==> src/rtl/mult_share_arbiter.sv <==
// mult_share_arbiter
//   Shares one 3-stage unsigned fixed-point multiplier between NREQ
//   requesters. One operand pair per cycle is granted into the issue
//   registers. The requester index rides beside the data in a tag pipeline,
//   so each product comes out with the index of the requester that issued it.
//
// Ports
//   CLK        rising-edge clock
//   RST        synchronous active-low reset
//   req_valid  [NREQ]       per-requester request valid
//   req_ready  [NREQ]       per-requester grant (one-hot or zero), combinational
//   req_in1    [NREQ*W1]    operand 1, requester i at [i*W1 +: W1]
//   req_in2    [NREQ*W2]    operand 2, requester i at [i*W2 +: W2]
//   res_valid               single-cycle pulse per product
//   res_id     [IDW]        owner of the product
//   res_data   [WO]         product in WIO.WFO format
//   idle                    no operation in flight
//
// Configuration
//   MULT_ARB_FIXED_PRIO_EN  defined: the lowest asserted index always wins
//                           and there is no grant pointer.
//                           undefined: round-robin starting after the last grant.

// Unsigned fixed-point multiplier with three register stages and no stall:
// input register, full-product register, formatted output register.
// The output keeps the low WIO integer bits and truncates to WFO fraction bits.
module mult_unsigned_pipe_3stages #(
  parameter int WI1 = 1,
  parameter int WF1 = 23,
  parameter int WI2 = 1,
  parameter int WF2 = 23,
  parameter int WIO = 2,
  parameter int WFO = 2
) (
  input  logic                   CLK,
  input  logic [WI1+WF1-1:0]     in1,
  input  logic [WI2+WF2-1:0]     in2,
  output logic [WIO+WFO-1:0]     out
);
  localparam int W1 = WI1 + WF1;
  localparam int W2 = WI2 + WF2;
  localparam int WO = WIO + WFO;
  localparam int WP = W1 + W2;
  localparam int PW = WP + WFO;

  logic [W1-1:0] in1_q;
  logic [W2-1:0] in2_q;
  logic [WP-1:0] prod_q, prod_d;
  logic [WO-1:0] out_q, out_d;

  always_comb begin
    prod_d = WP'(in1_q) * WP'(in2_q);
    // Align the product's binary point (WF1+WF2) to the output's (WFO);
    // the cast drops integer bits above WIO.
    out_d  = WO'((PW'(prod_q) << WFO) >> (WF1 + WF2));
  end

  always_ff @(posedge CLK) begin
    in1_q  <= in1;
    in2_q  <= in2;
    prod_q <= prod_d;
    out_q  <= out_d;
  end

  assign out = out_q;
endmodule

module mult_share_arbiter #(
  parameter int NREQ = 4,
  parameter int WI1  = 1,
  parameter int WF1  = 23,
  parameter int WI2  = 1,
  parameter int WF2  = 23,
  parameter int WIO  = 2,
  parameter int WFO  = 2
) (
  input  logic                            CLK,
  input  logic                            RST,
  input  logic [NREQ-1:0]                 req_valid,
  output logic [NREQ-1:0]                 req_ready,
  input  logic [NREQ*(WI1+WF1)-1:0]       req_in1,
  input  logic [NREQ*(WI2+WF2)-1:0]       req_in2,
  output logic                            res_valid,
  output logic [$clog2(NREQ)-1:0]         res_id,
  output logic [WIO+WFO-1:0]              res_data,
  output logic                            idle
);
  localparam int W1  = WI1 + WF1;
  localparam int W2  = WI2 + WF2;
  localparam int IDW = $clog2(NREQ);
  localparam int STAGES = 3;

  logic            grant_v;
  logic [IDW-1:0]  grant_id;
  logic            accept;

  logic            iss_v_q, iss_v_d;
  logic [W1-1:0]   iss_in1_q, iss_in1_d;
  logic [W2-1:0]   iss_in2_q, iss_in2_d;
  logic [IDW-1:0]  iss_id_q, iss_id_d;

  // Tag pipeline, stage STAGES lines up with the multiplier's output register.
  logic [STAGES:1]            tag_v_q, tag_v_d;
  logic [STAGES:1][IDW-1:0]   tag_id_q, tag_id_d;

`ifdef MULT_ARB_FIXED_PRIO_EN
  // Lowest asserted index wins; scanning downwards leaves the lowest last.
  always_comb begin
    grant_v  = 1'b0;
    grant_id = '0;
    for (int i = NREQ - 1; i >= 0; i--) begin
      if (req_valid[i]) begin
        grant_v  = 1'b1;
        grant_id = IDW'(i);
      end
    end
  end
`else
  logic [IDW-1:0] ptr_q, ptr_d;

  // Search ptr+1 .. ptr+NREQ (mod NREQ); scanning offsets from far to near
  // lets the nearest valid requester after ptr overwrite the others.
  always_comb begin
    grant_v  = 1'b0;
    grant_id = '0;
    for (int off = NREQ; off >= 1; off--) begin
      if (req_valid[(int'(ptr_q) + off) % NREQ]) begin
        grant_v  = 1'b1;
        grant_id = IDW'((int'(ptr_q) + off) % NREQ);
      end
    end
  end

  always_comb begin
    ptr_d = ptr_q;
    if (accept) ptr_d = grant_id;
  end

  always_ff @(posedge CLK) begin
    if (!RST) ptr_q <= IDW'(NREQ - 1);
    else      ptr_q <= ptr_d;
  end
`endif

  // No grant is offered while reset is held.
  always_comb begin
    req_ready = '0;
    if (RST && grant_v) req_ready[grant_id] = 1'b1;
  end

  assign accept = RST & grant_v;

  always_comb begin
    iss_v_d   = accept;
    iss_in1_d = iss_in1_q;
    iss_in2_d = iss_in2_q;
    iss_id_d  = iss_id_q;
    if (accept) begin
      iss_in1_d = req_in1[grant_id*W1 +: W1];
      iss_in2_d = req_in2[grant_id*W2 +: W2];
      iss_id_d  = grant_id;
    end
    tag_v_d  = {tag_v_q[STAGES-1:1], iss_v_q};
    tag_id_d = {tag_id_q[STAGES-1:1], iss_id_q};
  end

  // Clearing the valid bits drops anything in flight; the multiplier keeps
  // computing but its products are never flagged.
  always_ff @(posedge CLK) begin
    if (!RST) begin
      iss_v_q   <= 1'b0;
      iss_in1_q <= '0;
      iss_in2_q <= '0;
      iss_id_q  <= '0;
      tag_v_q   <= '0;
      tag_id_q  <= '0;
    end else begin
      iss_v_q   <= iss_v_d;
      iss_in1_q <= iss_in1_d;
      iss_in2_q <= iss_in2_d;
      iss_id_q  <= iss_id_d;
      tag_v_q   <= tag_v_d;
      tag_id_q  <= tag_id_d;
    end
  end

  mult_unsigned_pipe_3stages #(
    .WI1(WI1), .WF1(WF1), .WI2(WI2), .WF2(WF2), .WIO(WIO), .WFO(WFO)
  ) u_mult (
    .CLK (CLK),
    .in1 (iss_in1_q),
    .in2 (iss_in2_q),
    .out (res_data)
  );

  assign res_valid = tag_v_q[STAGES];
  assign res_id    = tag_id_q[STAGES];
  assign idle      = ~iss_v_q & ~(|tag_v_q);
endmodule

==> config.mk <==
export PLATFORM = ihp-sg13g2
export DESIGN_NAME = mult_share_arbiter
export DESIGN_NICKNAME = d
export VERILOG_FILES = /design/src/rtl/mult_share_arbiter.sv
export SDC_FILE = /design/constraint.sdc
export NUM_CORES = 1
export LEC_CHECK = 0
export BUFFER_PORTS_ARGS = -buffer_cell sg13g2_buf_2
export CAP_MARGIN = 5
export CORE_UTILIZATION = 35
export DETAILED_ROUTE_END_ITERATION = 10
export GPL_TIMING_DRIVEN = 0
export HOLD_SLACK_MARGIN = 0.08
export PLACE_DENSITY_LB_ADDON = 0.3
export SYNTH_ARGS = -nofsm -noshare
export SYNTH_HDL_FRONTEND = slang
export SYNTH_SLANG_ARGS = --single-unit
==> constraint.sdc <==
create_clock -name CLK -period 4.1 [get_ports CLK]
set_input_delay 0.41 -clock CLK [delete_from_list [all_inputs] [get_ports CLK]]
set_output_delay 0.41 -clock CLK [all_outputs]
set_load 0.01 [all_outputs]
==> ihp-sg13g2_excerpts/config.mk <==
# Some lines of ihp-sg13g2/config.mk
# A value set with ?= is a default, which the design's own settings replace.
export DONT_USE_CELLS += \
sg13g2_lgcp_1 \
sg13g2_sighold \
sg13g2_slgcp_1 \
sg13g2_dfrbp_2
export IO_PLACER_V ?= Metal2
export IO_PLACER_H ?= Metal3
export CORE_MARGIN ?= 17.5
export PLACE_DENSITY ?= 0.65
export MIN_ROUTING_LAYER    ?= Metal2
export MAX_ROUTING_LAYER    ?= Metal5
==> ihp-sg13g2_excerpts/tech.lef <==
# Some lines of ihp-sg13g2/lef/sg13g2_tech.lef
LAYER Metal1
  TYPE ROUTING ;
  DIRECTION HORIZONTAL ;
  PITCH 0.42 ;
  WIDTH 0.16 ;
END Metal1
LAYER Metal2
  TYPE ROUTING ;
  DIRECTION VERTICAL ;
  PITCH 0.48 ;
  WIDTH 0.20 ;
END Metal2
LAYER Metal3
  TYPE ROUTING ;
  DIRECTION HORIZONTAL ;
  PITCH 0.42 ;
  WIDTH 0.20 ;
END Metal3
LAYER Metal4
  TYPE ROUTING ;
  DIRECTION VERTICAL ;
  PITCH 0.48 ;
  WIDTH 0.20 ;
END Metal4
LAYER Metal5
  TYPE ROUTING ;
  DIRECTION HORIZONTAL ;
  PITCH 0.42 ;
  WIDTH 0.20 ;
END Metal5
# Some lines of ihp-sg13g2/lef/sg13g2_stdcell.lef
SITE CoreSite
  CLASS CORE ;
  SIZE 0.48 BY 3.78 ;
END CoreSite
==> ihp-sg13g2_excerpts/setRC.tcl <==
# Some lines of ihp-sg13g2/setRC.tcl
# kohm/um and pF/um, for estimates until the routed wires are extracted.
set_layer_rc -layer Metal2 -resistance 2.53519E-03 -capacitance 1.69121E-04
set_layer_rc -layer Metal3 -resistance 1.54329E-03 -capacitance 1.82832E-04
set_layer_rc -layer Metal4 -resistance 6.31424E-04 -capacitance 1.66454E-04
set_layer_rc -layer Metal5 -resistance 6.84051E-04 -capacitance 8.57431E-05
set_wire_rc -signal -resistance 2.07259E-03 -capacitance 1.73072E-04
set_wire_rc -clock -resistance 2.48603E-03 -capacitance 1.44812E-04
==> ihp-sg13g2_excerpts/cells.lib <==
/* Excerpt of the cell library that the flow read, with its values unchanged. Cells: for some kinds
   of gate, the type with the most instances after synthesis of run 1. Some cells of the worst setup
   path after layout of run 1 are included. Delay tables are given for some arcs of that path, cut
   to the rows and columns near its slews and loads. Where several tables fit an arc's edges, the
   slowest sets its delay; tables that set no delay on this path are left out. Everything else is
   left out. */
/* ihp-sg13g2/lib/sg13g2_stdcell_typ_1p20V_25C.lib */
library (sg13g2_stdcell_typ_1p20V_25C) {
  delay_model : table_lookup;
  capacitive_load_unit (1,pf);
  leakage_power_unit : "1pW";
  time_unit : "1ns";
  voltage_unit : "1V";
  input_threshold_pct_fall : 50;
  input_threshold_pct_rise : 50;
  nom_temperature : 25;
  nom_voltage : 1.2;
  output_threshold_pct_fall : 50;
  output_threshold_pct_rise : 50;
  slew_lower_threshold_pct_fall : 20;
  slew_lower_threshold_pct_rise : 20;
  slew_upper_threshold_pct_fall : 80;
  slew_upper_threshold_pct_rise : 80;
  operating_conditions (sg13g2_stdcell_typ_1p20V_25C) {
    process : 1;
    temperature : 25;
    voltage : 1.2;
  }
  lu_table_template (TIMING_DELAY_7x7ds1) {
    variable_1 : input_net_transition;
    variable_2 : total_output_net_capacitance;
  }
  cell (sg13g2_a21oi_1) {
    area : 9.072;
    cell_leakage_power : 114.477;
    pin (Y) {
      direction : "output";
      function : "!((A1*A2)+B1)";
    }
    pin (A1) {
      direction : "input";
      capacitance : 0.00301392;
      rise_capacitance : 0.00298592;
      fall_capacitance : 0.00304192;
    }
    pin (A2) {
      direction : "input";
      capacitance : 0.00304949;
      rise_capacitance : 0.00309582;
      fall_capacitance : 0.00300316;
    }
    pin (B1) {
      direction : "input";
      capacitance : 0.00287829;
      rise_capacitance : 0.0029488;
      fall_capacitance : 0.00280779;
    }
  }
  cell (sg13g2_a21oi_2) {
    area : 14.5152;
    pin (Y) {
      direction : "output";
      function : "!((A1*A2)+B1)";
      timing () {
        related_pin : "A2";
        timing_sense : negative_unate;
        timing_type : combinational;
        cell_rise (TIMING_DELAY_7x7ds1) {
          index_1 ("0.0186, 0.0966, 0.174");
          index_2 ("0.001, 0.0468, 0.078");
          values ( \
            "0.0509954, 0.185723, 0.276053", \
            "0.0785486, 0.218856, 0.309313", \
            "0.0945351, 0.246691, 0.338073" \
          );
        }
      }
    }
    pin (A1) {
      direction : "input";
      capacitance : 0.00581304;
      rise_capacitance : 0.00575811;
      fall_capacitance : 0.00586796;
    }
    pin (A2) {
      direction : "input";
      capacitance : 0.00608028;
      rise_capacitance : 0.00617136;
      fall_capacitance : 0.0059892;
    }
    pin (B1) {
      direction : "input";
      capacitance : 0.00564011;
      rise_capacitance : 0.00578165;
      fall_capacitance : 0.00549856;
    }
  }
  cell (sg13g2_and2_1) {
    area : 9.072;
    pin (X) {
      direction : "output";
      function : "(A*B)";
      timing () {
        related_pin : "B";
        timing_sense : positive_unate;
        timing_type : combinational;
        cell_rise (TIMING_DELAY_7x7ds1) {
          index_1 ("0.0186, 0.0966");
          index_2 ("0.001, 0.0234");
          values ( \
            "0.0708644, 0.139707", \
            "0.101782, 0.171414" \
          );
        }
      }
    }
    pin (A) {
      direction : "input";
      capacitance : 0.00254256;
      rise_capacitance : 0.00254437;
      fall_capacitance : 0.00254074;
    }
    pin (B) {
      direction : "input";
      capacitance : 0.00253612;
      rise_capacitance : 0.0025895;
      fall_capacitance : 0.00248274;
    }
  }
  cell (sg13g2_buf_2) {
    area : 9.072;
    pin (X) {
      direction : "output";
      function : "A";
      timing () {
        related_pin : "A";
        timing_sense : positive_unate;
        timing_type : combinational;
        cell_rise (TIMING_DELAY_7x7ds1) {
          index_1 ("0.0186, 0.0966");
          index_2 ("0.001, 0.0468, 0.078");
          values ( \
            "0.0560683, 0.126202, 0.169967", \
            "0.0935084, 0.164723, 0.20844" \
          );
        }
      }
    }
    pin (A) {
      direction : "input";
      capacitance : 0.00261926;
      rise_capacitance : 0.002663;
      fall_capacitance : 0.00257552;
    }
  }
  cell (sg13g2_dfrbpq_1) {
    area : 48.9888;
    pin (Q) {
      direction : "output";
      function : "IQ";
      timing () {
        related_pin : "CLK";
        timing_sense : non_unate;
        timing_type : rising_edge;
        cell_rise (TIMING_DELAY_7x7ds1) {
          index_1 ("0.0186, 0.0966");
          index_2 ("0.001, 0.0234");
          values ( \
            "0.156312, 0.221556", \
            "0.193883, 0.259702" \
          );
        }
      }
    }
    pin (CLK) {
      direction : "input";
      capacitance : 0.00276968;
      rise_capacitance : 0.00296935;
      fall_capacitance : 0.00253673;
    }
    pin (D) {
      direction : "input";
      capacitance : 0.00141962;
      rise_capacitance : 0.00140953;
      fall_capacitance : 0.00142972;
    }
    pin (RESET_B) {
      direction : "input";
      capacitance : 0.00508666;
      rise_capacitance : 0.00509659;
      fall_capacitance : 0.00507838;
    }
    ff (IQ,IQN) {
      clear : "RESET_B'";
      clocked_on : "CLK";
      next_state : "D";
    }
  }
  cell (sg13g2_nand2_1) {
    area : 7.2576;
    cell_leakage_power : 81.2456;
    pin (Y) {
      direction : "output";
      function : "!(A*B)";
    }
    pin (A) {
      direction : "input";
      capacitance : 0.00288593;
      rise_capacitance : 0.00292764;
      fall_capacitance : 0.00284422;
    }
    pin (B) {
      direction : "input";
      capacitance : 0.00297812;
      rise_capacitance : 0.00309603;
      fall_capacitance : 0.0028602;
    }
  }
  cell (sg13g2_nand2b_1) {
    area : 9.072;
    pin (Y) {
      direction : "output";
      function : "!(!A_N*B)";
      timing () {
        related_pin : "B";
        timing_sense : negative_unate;
        timing_type : combinational;
        cell_fall (TIMING_DELAY_7x7ds1) {
          index_1 ("0.0186, 0.0966, 0.174");
          index_2 ("0.001, 0.0234, 0.039");
          values ( \
            "0.0378554, 0.132506, 0.196462", \
            "0.0611691, 0.167966, 0.232847", \
            "0.0754259, 0.198831, 0.266945" \
          );
        }
      }
    }
    pin (A_N) {
      direction : "input";
      capacitance : 0.00224218;
      rise_capacitance : 0.0022721;
      fall_capacitance : 0.00221226;
    }
    pin (B) {
      direction : "input";
      capacitance : 0.00302537;
      rise_capacitance : 0.00314371;
      fall_capacitance : 0.00290704;
    }
  }
  cell (sg13g2_nor2_1) {
    area : 7.2576;
    cell_leakage_power : 82.9235;
    pin (Y) {
      direction : "output";
      function : "!(A+B)";
    }
    pin (A) {
      direction : "input";
      capacitance : 0.00304068;
      rise_capacitance : 0.00301218;
      fall_capacitance : 0.00306918;
    }
    pin (B) {
      direction : "input";
      capacitance : 0.00291906;
      rise_capacitance : 0.00299277;
      fall_capacitance : 0.00284534;
    }
  }
  cell (sg13g2_o21ai_1) {
    area : 9.072;
    cell_leakage_power : 126.64;
    pin (Y) {
      direction : "output";
      function : "!((A1+A2)*B1)";
    }
    pin (A1) {
      direction : "input";
      capacitance : 0.00337155;
      rise_capacitance : 0.00346418;
      fall_capacitance : 0.00327892;
    }
    pin (A2) {
      direction : "input";
      capacitance : 0.0033406;
      rise_capacitance : 0.00352754;
      fall_capacitance : 0.00315366;
    }
    pin (B1) {
      direction : "input";
      capacitance : 0.00320963;
      rise_capacitance : 0.00329962;
      fall_capacitance : 0.00311964;
    }
  }
  cell (sg13g2_xnor2_1) {
    area : 14.5152;
    cell_leakage_power : 194.767;
    pin (Y) {
      direction : "output";
      function : "!(A^B)";
    }
    pin (A) {
      direction : "input";
      capacitance : 0.00562179;
      rise_capacitance : 0.00565498;
      fall_capacitance : 0.0055886;
    }
    pin (B) {
      direction : "input";
      capacitance : 0.00508831;
      rise_capacitance : 0.00510961;
      fall_capacitance : 0.00506701;
    }
  }
  cell (sg13g2_xor2_1) {
    area : 14.5152;
    pin (X) {
      direction : "output";
      function : "(A^B)";
      timing () {
        related_pin : "A";
        timing_sense : positive_unate;
        timing_type : combinational;
        when : "!B";
        cell_rise (TIMING_DELAY_7x7ds1) {
          index_1 ("0.0186, 0.0966, 0.174, 0.3294");
          index_2 ("0.001, 0.0234, 0.039");
          values ( \
            "0.0718354, 0.20564, 0.296091", \
            "0.108702, 0.241829, 0.332504", \
            "0.133612, 0.266107, 0.356604", \
            "0.170334, 0.302101, 0.392365" \
          );
        }
      }
    }
    pin (A) {
      direction : "input";
      capacitance : 0.00574527;
      rise_capacitance : 0.00581365;
      fall_capacitance : 0.00567688;
    }
    pin (B) {
      direction : "input";
      capacitance : 0.00513561;
      rise_capacitance : 0.00521677;
      fall_capacitance : 0.00505445;
    }
  }
}
## After elaboration in Yosys (flattened, before gate mapping)

Index checks and enable logic that the tools add are counted.

- Bits in registers: 162
- Bits in latches: 0
- Memory bits (writable): 0
- Bits in read-only memories: 0
- Input port bits: 198
- Output and inout port bits: 12
- Logic and storage cells: 65
- Memories: 0

- $add $sub $neg: 4
- Multiply operators: 2
- Div/mod/pow operators: 0
- Order comparisons: 6
- Equal/unequal tests: 0
- Shift-type cells: 2
- Muxes and demuxes: 23
- Bitwise gates (word level): 8
- Reduce and logical (&&, ||, !) cells: 7

Operators by type and width:

| kind | count |
|---|---|
| $shiftx 96x8->24 | 2 |
| $mul 24x24->48 | 1 |
| $lt 3x4->1 const B | 4 |
| $mux 1 | 13 |
| $bmux 1 s2 | 4 |
| $mux 2 | 4 |
| $reduce_or 2->1 | 4 |
| $add 2x1->2 const B | 2 |
| $add 2x2->2 const B | 2 |
| $and 1x1->1 const A | 4 |
| $mul 2x2->4 const B | 1 |
| $mux 4 | 1 |
| $lt 2x3->1 const B | 1 |
| $reduce_or 3->1 | 1 |
| $and 1x1->1 | 2 |
| $demux 1 s2 | 1 |
| $ge 2x1->1 const B | 1 |
| $logic_and 1x1->1 | 2 |
| $not 1->1 | 2 |

## Logic depth before layout (Yosys ltp)

Gate-level depths: netlist of run 1.

- Depth in word-level cells: 15
- Mapped depth: 33
- Mapped depth without buffers: 24

## Hierarchy

A second synthesis of run 1 with hierarchy kept.

- Cells, all modules: 5285
- Area, all modules: 59476.4 um2

By module, submodules not included:

| module | instances | cells an instance | area an instance (um2) |
|---|---|---|---|
| mult_unsigned_pipe_3stages | 1 | 4622 | 50564.1 |
| mult_share_arbiter | 1 | 663 | 8912.3 |

## Least setup slack after synthesis of run 1

OpenSTA, ideal clock, no wires.

- Path type: register to register
- Start: register u_mult.in1_q[8]
- End: register u_mult.prod_q[45]
- Arrival time: 3.376 ns
- Required time: 3.973 ns
- Path slack: 0.597 ns
- Cell stages (with the launch flop): 31
- Cell sequence: dfrbpq_1 buf_8 buf_16 nand4_1 o21ai_1 buf_1 xnor2_1 xnor2_1 and3_1 buf_1 or3_1 buf_2 nand3_1 a21oi_2 xnor2_1 mux2_1 a221oi_1 buf_2 xor2_1 xor2_1 nand4_1 mux2_1 or2_1 buf_1 or2_1 a21oi_1 o21ai_1 a21oi_1 nor2_1 nor3_1 xnor2_1

- Word-level cells in the longest chain between the ends: 1

Ends and longest elaborated chain:

| item | line | source |
|---|---|---|
| start: declaration | 46 | `logic [W1-1:0] in1_q;` |
| start signal: assignment | 59 | `in1_q <= in1;` |
| $mul 24x24->48 | 52 | `prod_d = WP'(in1_q) * WP'(in2_q);` |
| net u_mult.prod_d[45] | 48 | `logic [WP-1:0] prod_q, prod_d;` |
| end signal: assignment | 61 | `prod_q <= prod_d;` |
| end: declaration | 48 |  |

The timed path passes the listed nets, and every way through them passes these cells.
A chain may end at the register's enable or synchronous reset.

## Worst setup path in the final report of run 1

- Start: register u_mult.in1_q[16]
- End: register u_mult.prod_q[46]

Same word-level chain as after synthesis.

## The excerpt's cells in the synthesized netlist of run 1

Cells by type:

| cell | count | area of all instances (um2) |
|---|---|---|
| nand2_1 | 838 | 6081.9 |
| xnor2_1 | 694 | 10073.5 |
| o21ai_1 | 480 | 4354.6 |
| nor2_1 | 278 | 2017.6 |
| a21oi_1 | 256 | 2322.4 |
| xor2_1 | 246 | 3570.7 |
| and2_1 | 177 | 1605.7 |
| dfrbpq_1 | 118 | 5780.7 |
| nand2b_1 | 90 | 816.5 |
| buf_2 | 82 | 743.9 |
| a21oi_2 | 12 | 174.2 |
| other types (27) | 1697 | 20826.6 |
| all cells | 4968 | 58368.3 |

## Cell delays on the worst setup path of the routed design of run 1

Loads are pin plus wire capacitance. Wire resistance can move a delay away from a plain table lookup.

- Path type: register to register
- Launch clock arrival: 0.3020 ns

Arcs:

| cell | timing arc | transitions | input wire delay (ns) | input transition (ns) | fanout | output load (pF) | arc delay (ns) | arrival at the output (ns) |
|---|---|---|---|---|---|---|---|---|
| dfrbpq_1 | CLK to Q | rise to rise | 0.0000 | 0.0187 | 1 | 0.0094 | 0.1808 | 0.4828 |
| buf_8 | A to X | rise to rise | 0.0001 | 0.0478 | 2 | 0.0193 | 0.0771 | 0.5601 |
| buf_2 | A to X | rise to rise | 0.0005 | 0.0241 | 8 | 0.0451 | 0.1260 | 0.6865 |
| buf_8 | A to X | rise to rise | 0.0006 | 0.1002 | 3 | 0.0304 | 0.1064 | 0.7936 |
| buf_4 | A to X | rise to rise | 0.0002 | 0.0314 | 8 | 0.0981 | 0.1553 | 0.9490 |
| buf_8 | A to X | rise to rise | 0.0030 | 0.1088 | 3 | 0.0310 | 0.1093 | 1.0612 |
| buf_4 | A to X | rise to rise | 0.0007 | 0.0321 | 8 | 0.0779 | 0.1399 | 1.2019 |
| buf_4 | A to X | rise to rise | 0.0009 | 0.0922 | 3 | 0.0184 | 0.1245 | 1.3273 |
| buf_2 | A to X | rise to rise | 0.0002 | 0.0374 | 8 | 0.0620 | 0.1560 | 1.4836 |
| a22oi_1 | B1 to Y | rise to fall | 0.0012 | 0.1325 | 1 | 0.0043 | 0.0886 | 1.5734 |
| o21ai_1 | A2 to Y | fall to rise | 0.0000 | 0.0915 | 2 | 0.0121 | 0.1671 | 1.7406 |
| xor2_1 | A to X | rise to rise | 0.0001 | 0.1544 | 1 | 0.0061 | 0.1577 | 1.8984 |
| (+13 left out) | -- | -- | -- | -- | -- | -- | -- | -- |
| buf_2 | A to X | rise to rise | 0.0000 | 0.0732 | 7 | 0.0328 | 0.1312 | 3.6560 |
| and2_1 | B to X | rise to rise | 0.0007 | 0.0768 | 1 | 0.0038 | 0.1026 | 3.7592 |
| a22oi_1 | A2 to Y | rise to fall | 0.0000 | 0.0317 | 1 | 0.0038 | 0.0653 | 3.8245 |
| o21ai_1 | A2 to Y | fall to rise | 0.0000 | 0.0614 | 1 | 0.0058 | 0.1088 | 3.9333 |
| nand2b_1 | B to Y | rise to fall | 0.0001 | 0.0952 | 1 | 0.0036 | 0.0729 | 4.0063 |
| a21oi_1 | A2 to Y | fall to rise | 0.0000 | 0.0420 | 1 | 0.0055 | 0.0900 | 4.0964 |
| a221oi_1 | A2 to Y | rise to fall | 0.0001 | 0.0755 | 1 | 0.0163 | 0.1496 | 4.2460 |
| o21ai_1 | A2 to Y | fall to rise | 0.0005 | 0.1378 | 3 | 0.0158 | 0.2120 | 4.4585 |
| buf_1 | A to X | rise to rise | 0.0003 | 0.1936 | 1 | 0.0037 | 0.1157 | 4.5745 |
| nand2_1 | B to Y | rise to fall | 0.0000 | 0.0320 | 1 | 0.0077 | 0.0676 | 4.6421 |
| a21oi_2 | A2 to Y | fall to rise | 0.0001 | 0.0676 | 1 | 0.0061 | 0.0836 | 4.7258 |
| xor2_1 | B to X | rise to rise | 0.0000 | 0.0547 | 1 | 0.0026 | 0.0988 | 4.8246 |

- Arrival time: 4.8246 ns
- Required time: 4.2572 ns
- Path slack: -0.5675 ns

==> results.cfg, run 1 <==
[run_status]
status = complete, but fails checks
violations = fanout limit, setup timing

[clock_network]
clockRootBuffer = buf_16
clk_pin_slew_ns = 0.02
cts.hold.buffers_added = 0
worstSkewPairLatency_ns = 0.33
numCtsBuffers = 49
clock_sinks = 118
cts_tree = built
clock_path_buffers = 3
htree_levels = 5

[job]
drv_cap = 0

[yosys]
synth_comb_area_leader = simple AND/OR/NAND/NOR gates
yosysSeqAreaShare_pct = 9.90
yosys.area_share.simple_pct = 30.8
synthMuxAreaShare_pct = 4.19
synthesis.area_um2 = 58400
synth_compound_area_share_pct = 18.7
synthXorXnorAreaFrac_pct = 23.4
ys_warn_count = 1
yosys_register_bits = 118
synth_area_per_cell_um2 = 11.8
synth_cells = 4968
ys.flop_type = dfrbpq_1
ys_types = 38

[timing]
maxSlewHeadroom_pct = 78.1
setup_ws_ns = -0.567
final-max-slew-violation-count = 0
clock.fmax_mhz = 214
hold_violations = 0
setup_viol = 4
rsz0062_at_grt = yes
fin_crit_sh_pct = 114
worstMarginPinSlew_ns = 0.550
fin_crit_ns = 4.67
skew_ns = 0.0490
fin_setup_tns_ns = -1.96
drv_fanout = 1
hold_slack_ns = 0.191

[final_layout]
syn2layout_area_growth_pct = 22.3
finalNetCount = 6096
layout.area.seq_um2 = 5800
drive_above_1_share_pct = 15.8
fillers = 10500
multiInputGateArea_um2 = 45500
n_antenna_cell = 0

[place]
dp_slack_ns = -1.91
dpl.hpwl_um = 147000
portBuffers = 207
gp_congestion = 0.593

[pwr]
pwr-share-comb_pct = 71.0
p_clk_share_pct = 16.5
switching_share_pct = 43.5
leakagePower_nw = 6340
p_int_mw = 8.01
power_mw = 14.2
power_switching_mw = 6.17
ir_drop_mv = 15.8
p_per_area_nw_per_um2 = 199
p_seq_share_pct = 12.5

[critical_path]
reg2reg_to = u_mult.prod_q[46]
required_ns = 4.26
max_stage_delay_ns = 0.21
crit_fanout = 8
crit_type = reg -> reg
cp.depth = 36
ff2ff_path_depth = 36
endpoint = u_mult.prod_q[46]
crit_family = buffers and inverters
critPathLaunchType = flip-flop
end_kind = flip-flop
arrival_ns = 4.82
r2r-start = u_mult.in1_q[16]
rrSetupSlack_ns = -0.57
critPathLaunch = u_mult.in1_q[16]
crit_slowest_cell = o21ai_1
crit_buf_inv = 12

[floorplanning]
ios = 210
core.rowCount = 107
die_w_um = 443
die_area_um2 = 197000
core_area_um2 = 165000
taps = 0
initial_core_util_pct = 35.4
die_y_um = 443

[route]
viasPerCell = 6.33
dr.first_iter.drc_count = 2755
routed-via-count = 37400
drt_first_pass_iters = 5
drc = 0
wl_per_cell_um = 30.2
ant_nets = 0
wirelength_um = 178000

[global_routing]
overflow = 0
grt_max_degree = 17
gr-usage-all-layers_pct = 11.3
antenna_found_initial = 0
grt_pass1_vias = 35000
grt_pass1_wl_um = 256000

[worst_hold_path]
hold_class = reg -> reg
min_from = u_mult.prod_q[47]
-- worst min-delay path by stage --
stage	end	slack, ns	cells after the start
finish	u_mult.out[3]	0.19	0
global route	u_mult.in1_q[12]	0.16	0
CTS	u_mult.in1_q[12]	0.18	0
detailed placement	u_mult.out[0]	0.19	0
global placement	u_mult.out[0]	0.19	0
floorplan	u_mult.out[0]	0.18	0
-- state kept, by name, summed over array words and instances (netlist names) --
| register | cells |
|---|---|
| u_mult.prod_q | 4 |
| iss_in2_q | 24 |
| ptr_q | 2 |
| u_mult.in2_q | 24 |
| u_mult.out | 4 |
| tag_id_d | 4 |
| tag_v_q | 3 |
| iss_id_q | 2 |
| iss_in1_q | 24 |
| res_id | 2 |
| u_mult.in1_q | 24 |
| iss_v_q | 1 |
-- power groups by stage --
stage | registers, mW | clock network (mW) | logic, mW
global route | 1.78 | 2.48 | 10.9
global placement | 1.77 | 0 | 8.29
CTS | 1.77 | 2.39 | 9.56
floorplan | 1.76 | 0 | 6.64
finish | 1.77 | 2.34 | 10.1
detailed placement | 1.78 | 0 | 8.63
-- timing repair --
item                       4_1_cts  5_1_grt
setup buffers                  248      100
gates resized for setup        549       88
setup endpoints to repair        4        4
pin swaps                      224      181
-- cells in the final DEF (no fill, tap or decap), types with 134 or more instances in the layout --
cell	synthesis	routed
a21o_1	135	134
buf_2	82	358
and2_1	177	176
nand2_1	838	796
xnor2_1	694	694
nor2_1	278	270
inv_1	148	158
xor2_1	246	246
a21oi_1	256	234
o21ai_1	480	480
or2_1	141	140
nand4_1	150	150
a22oi_1	168	168
buf_1	200	522
buf_8	117	210
-- routing by layer --
layer	part of all wire, %	vias up	routed length (um)	track usage, %
Metal2	43	17000	77400	25.0
Metal3	45	1838	80300	18.8
Metal4	11	93	19300	1.96
Metal1	-	18500	-	-
Metal5	0.65	-	1160	0.195
-- area by class of cell --
class                   count  area share (%)
multi-input cells        4208            63.7
repair buffers            777            12.3
plain buffers             478            10.3
flip-flops and latches    118            8.12
clock buffers              49            3.11
tie cells                 118            1.20
inverters                 148            1.13
clock inverters            10          0.0763
-- cells by family after synthesis --
kind of cell,Yosys count
XOR/XNOR,940
buffers and inverters,641
other,1
AND/OR/NAND/NOR,2098
multiplexers,81
flip-flops,118
AO/OA/AOI/OAI,1089
-- worst reg2reg max path, delay by kind of cell (launching register included) --
family                    cells  stage delay [ns]
xor gates and xnor gates      7             0.93
and+or+nand+nor               6             0.62
AOI/OAI and AO/OA            11             1.31
DFF                           1             0.18
buffers and inverters        12             1.50
-- per-stage QoR --
step                      std cells  util, %  area [um^2]
final                          5906     43.3        71400
after global routing           5906     43.3        71400
after CTS                      5812     42.4        70000
after detailed placement       5517     38.0        62700
after global placement         5292     37.0        61100
after floorplan                5085        -        59200
-- cell usage after synthesis, drive strengths merged (118+ instances only) --
library cell | count | area, um^2
a21o | 136 | 1730
a21oi | 268 | 2500
a22oi | 168 | 1820
and2 | 177 | 1610
buf | 493 | 6780
dfrbpq | 118 | 5780
inv | 148 | 806
nand2 | 858 | 6300
nand4 | 150 | 1630
nor2 | 283 | 2070
o21ai | 480 | 4350
or2 | 141 | 1280
xnor2 | 694 | 10100
xor2 | 246 | 3570
No activity file was read; power rests on OpenSTA's default activity.
==> inputs of run 2 (changes only) <==
- CORE_MARGIN: default -> 20
==> results.cfg, run 2 (same netlist as run 1, synthesis figures left out) <==
[run_status]
status = complete, but fails checks
violations = fanout limit, setup timing

[final_layout]
design_area_um2 = 71500
final_cells = 5889
syn2layout_area_growth_pct = 22.5
finalNetCount = 6079
final_common_cell = nand2_1
drive_above_1_share_pct = 15.9
final_cell_mix = nand2_1 (795), xnor2_1 (694), buf_1 (499)
n_antenna_cell = 0

[pwr]
p_clk_share_pct = 16.6
p_seq_share_pct = 12.5
power_switching_mw = 6.10
pwr-share-comb_pct = 70.9
power_mw = 14.1
p_per_area_nw_per_um2 = 198
ir_drop_mv = 24.0
leakagePower_nw = 6350
switching_share_pct = 43.1
p_int_mw = 8.03

[route]
wl_per_cell_um = 30.3
routed-via-count = 37300
viasPerCell = 6.33
ant_nets = 0
wirelength_um = 178000
drc = 0
dr.first_iter.drc_count = 2686
drt_first_pass_iters = 5

[clock_network]
worstSkewPairLatency_ns = 0.33
cts.hold.buffers_added = 0
clk_pin_slew_ns = 0.02
clock_sinks = 118
htree_levels = 5
clock_path_buffers = 3
numCtsBuffers = 49
clockRootBuffer = buf_16
cts_tree = built

[floorplanning]
die_area_um2 = 201000
core_area_um2 = 165000
initial_core_util_pct = 35.4
ios = 210
die_y_um = 448
taps = 0
die_w_um = 448
core.rowCount = 107

[critical_path]
arrival_ns = 4.89
max_stage_delay_ns = 0.57
crit_fanout = 8
crit_family = XOR/XNOR gates
worst_path_most_repeated_cell = xnor2_1
end_kind = flip-flop
required_ns = 4.26
crit_slowest_cell = nand4_1
crit_buf_inv = 8
crit_type = reg -> reg
critPathLaunchType = flip-flop

[global_routing]
gr-usage-all-layers_pct = 11.0
antenna_found_initial = 0
grt_max_degree = 17
overflow = 0
grt_pass1_wl_um = 256000
grt_pass1_vias = 34900

[place]
gp_congestion = 0.597
placedCellCount = 5517
dpl.hpwl_um = 147000
place_area_um2 = 62700
dp_slack_ns = -1.91
portBuffers = 207

[timing]
worstMarginPinSlew_ns = 0.653
hold_violations = 0
setup_viol = 4
rsz0062_at_grt = yes
drv_fanout = 1
clock.fmax_mhz = 211
maxSlewHeadroom_pct = 74.0
skew_ns = 0.0512
final-max-slew-violation-count = 0
fin_crit_ns = 4.73
setup_ws_ns = -0.633
fin_crit_sh_pct = 115
hold_slack_ns = 0.192

[job]
drv_cap = 0

[worst_hold_path]
hold_class = reg -> reg
==> run 2: power by group through the flow <==
stage / clock (mW) / combinational (mW) / sequential (mW)
after global placement: 0 / 8.29 / 1.77
final: 2.34 / 10.0 / 1.77
after floorplan: 0 / 6.64 / 1.76
after global routing: 2.48 / 10.8 / 1.78
after CTS: 2.39 / 9.51 / 1.77
after detailed placement: 0 / 8.63 / 1.78
==> run 2: repair_timing <==
item / CTS / global route
setup buffers: 232 / 104
gates cloned: 0 / 0
pin swaps: 194 / 159
endpoints found under the setup margin: 4 / 4
resized for setup: 538 / 101
==> run 2: path summary, 6_finish.rpt <==
check                    start                end  slack (ns)  cells after the start
min          u_mult.prod_q[47]      u_mult.out[3]        0.19                      0
max reg2reg   u_mult.in1_q[11]  u_mult.prod_q[46]       -0.63                     31
min reg2reg  u_mult.prod_q[47]      u_mult.out[3]        0.19                      0
max           u_mult.in1_q[11]  u_mult.prod_q[46]       -0.63                     31
==> run 2: per-layer routing <==
layer	vias up	routed length, um	track usage [%]
Metal5	-	1570	0.253
Metal4	84	18300	1.58
Metal1	18500	-	-
Metal3	1812	80000	18.3
Metal2	16900	78300	24.7
==> run 2: area by class of cell <==
| cell class | count | area [um^2] |
|---|---|---|
| Fill cell | 10400 | 93500 |
| Multi-Input combinational cell | 4208 | 45400 |
| Timing Repair Buffer | 765 | 8880 |
| Buffer | 473 | 7420 |
| Sequential cell | 118 | 5800 |
| Clock buffer | 49 | 2220 |
| Tie cell | 118 | 856 |
| Inverter | 148 | 807 |
| Clock inverter | 10 | 54.4 |
==> run 2: metrics by stage <==
stage                     TNS (ns)  util, %
after floorplan                  0        -
after CTS                    -2.07     42.4
after global routing         -3.70     43.3
after global placement       -2.49     37.0
final                        -2.17     43.3
after detailed placement     -7.05     38.0
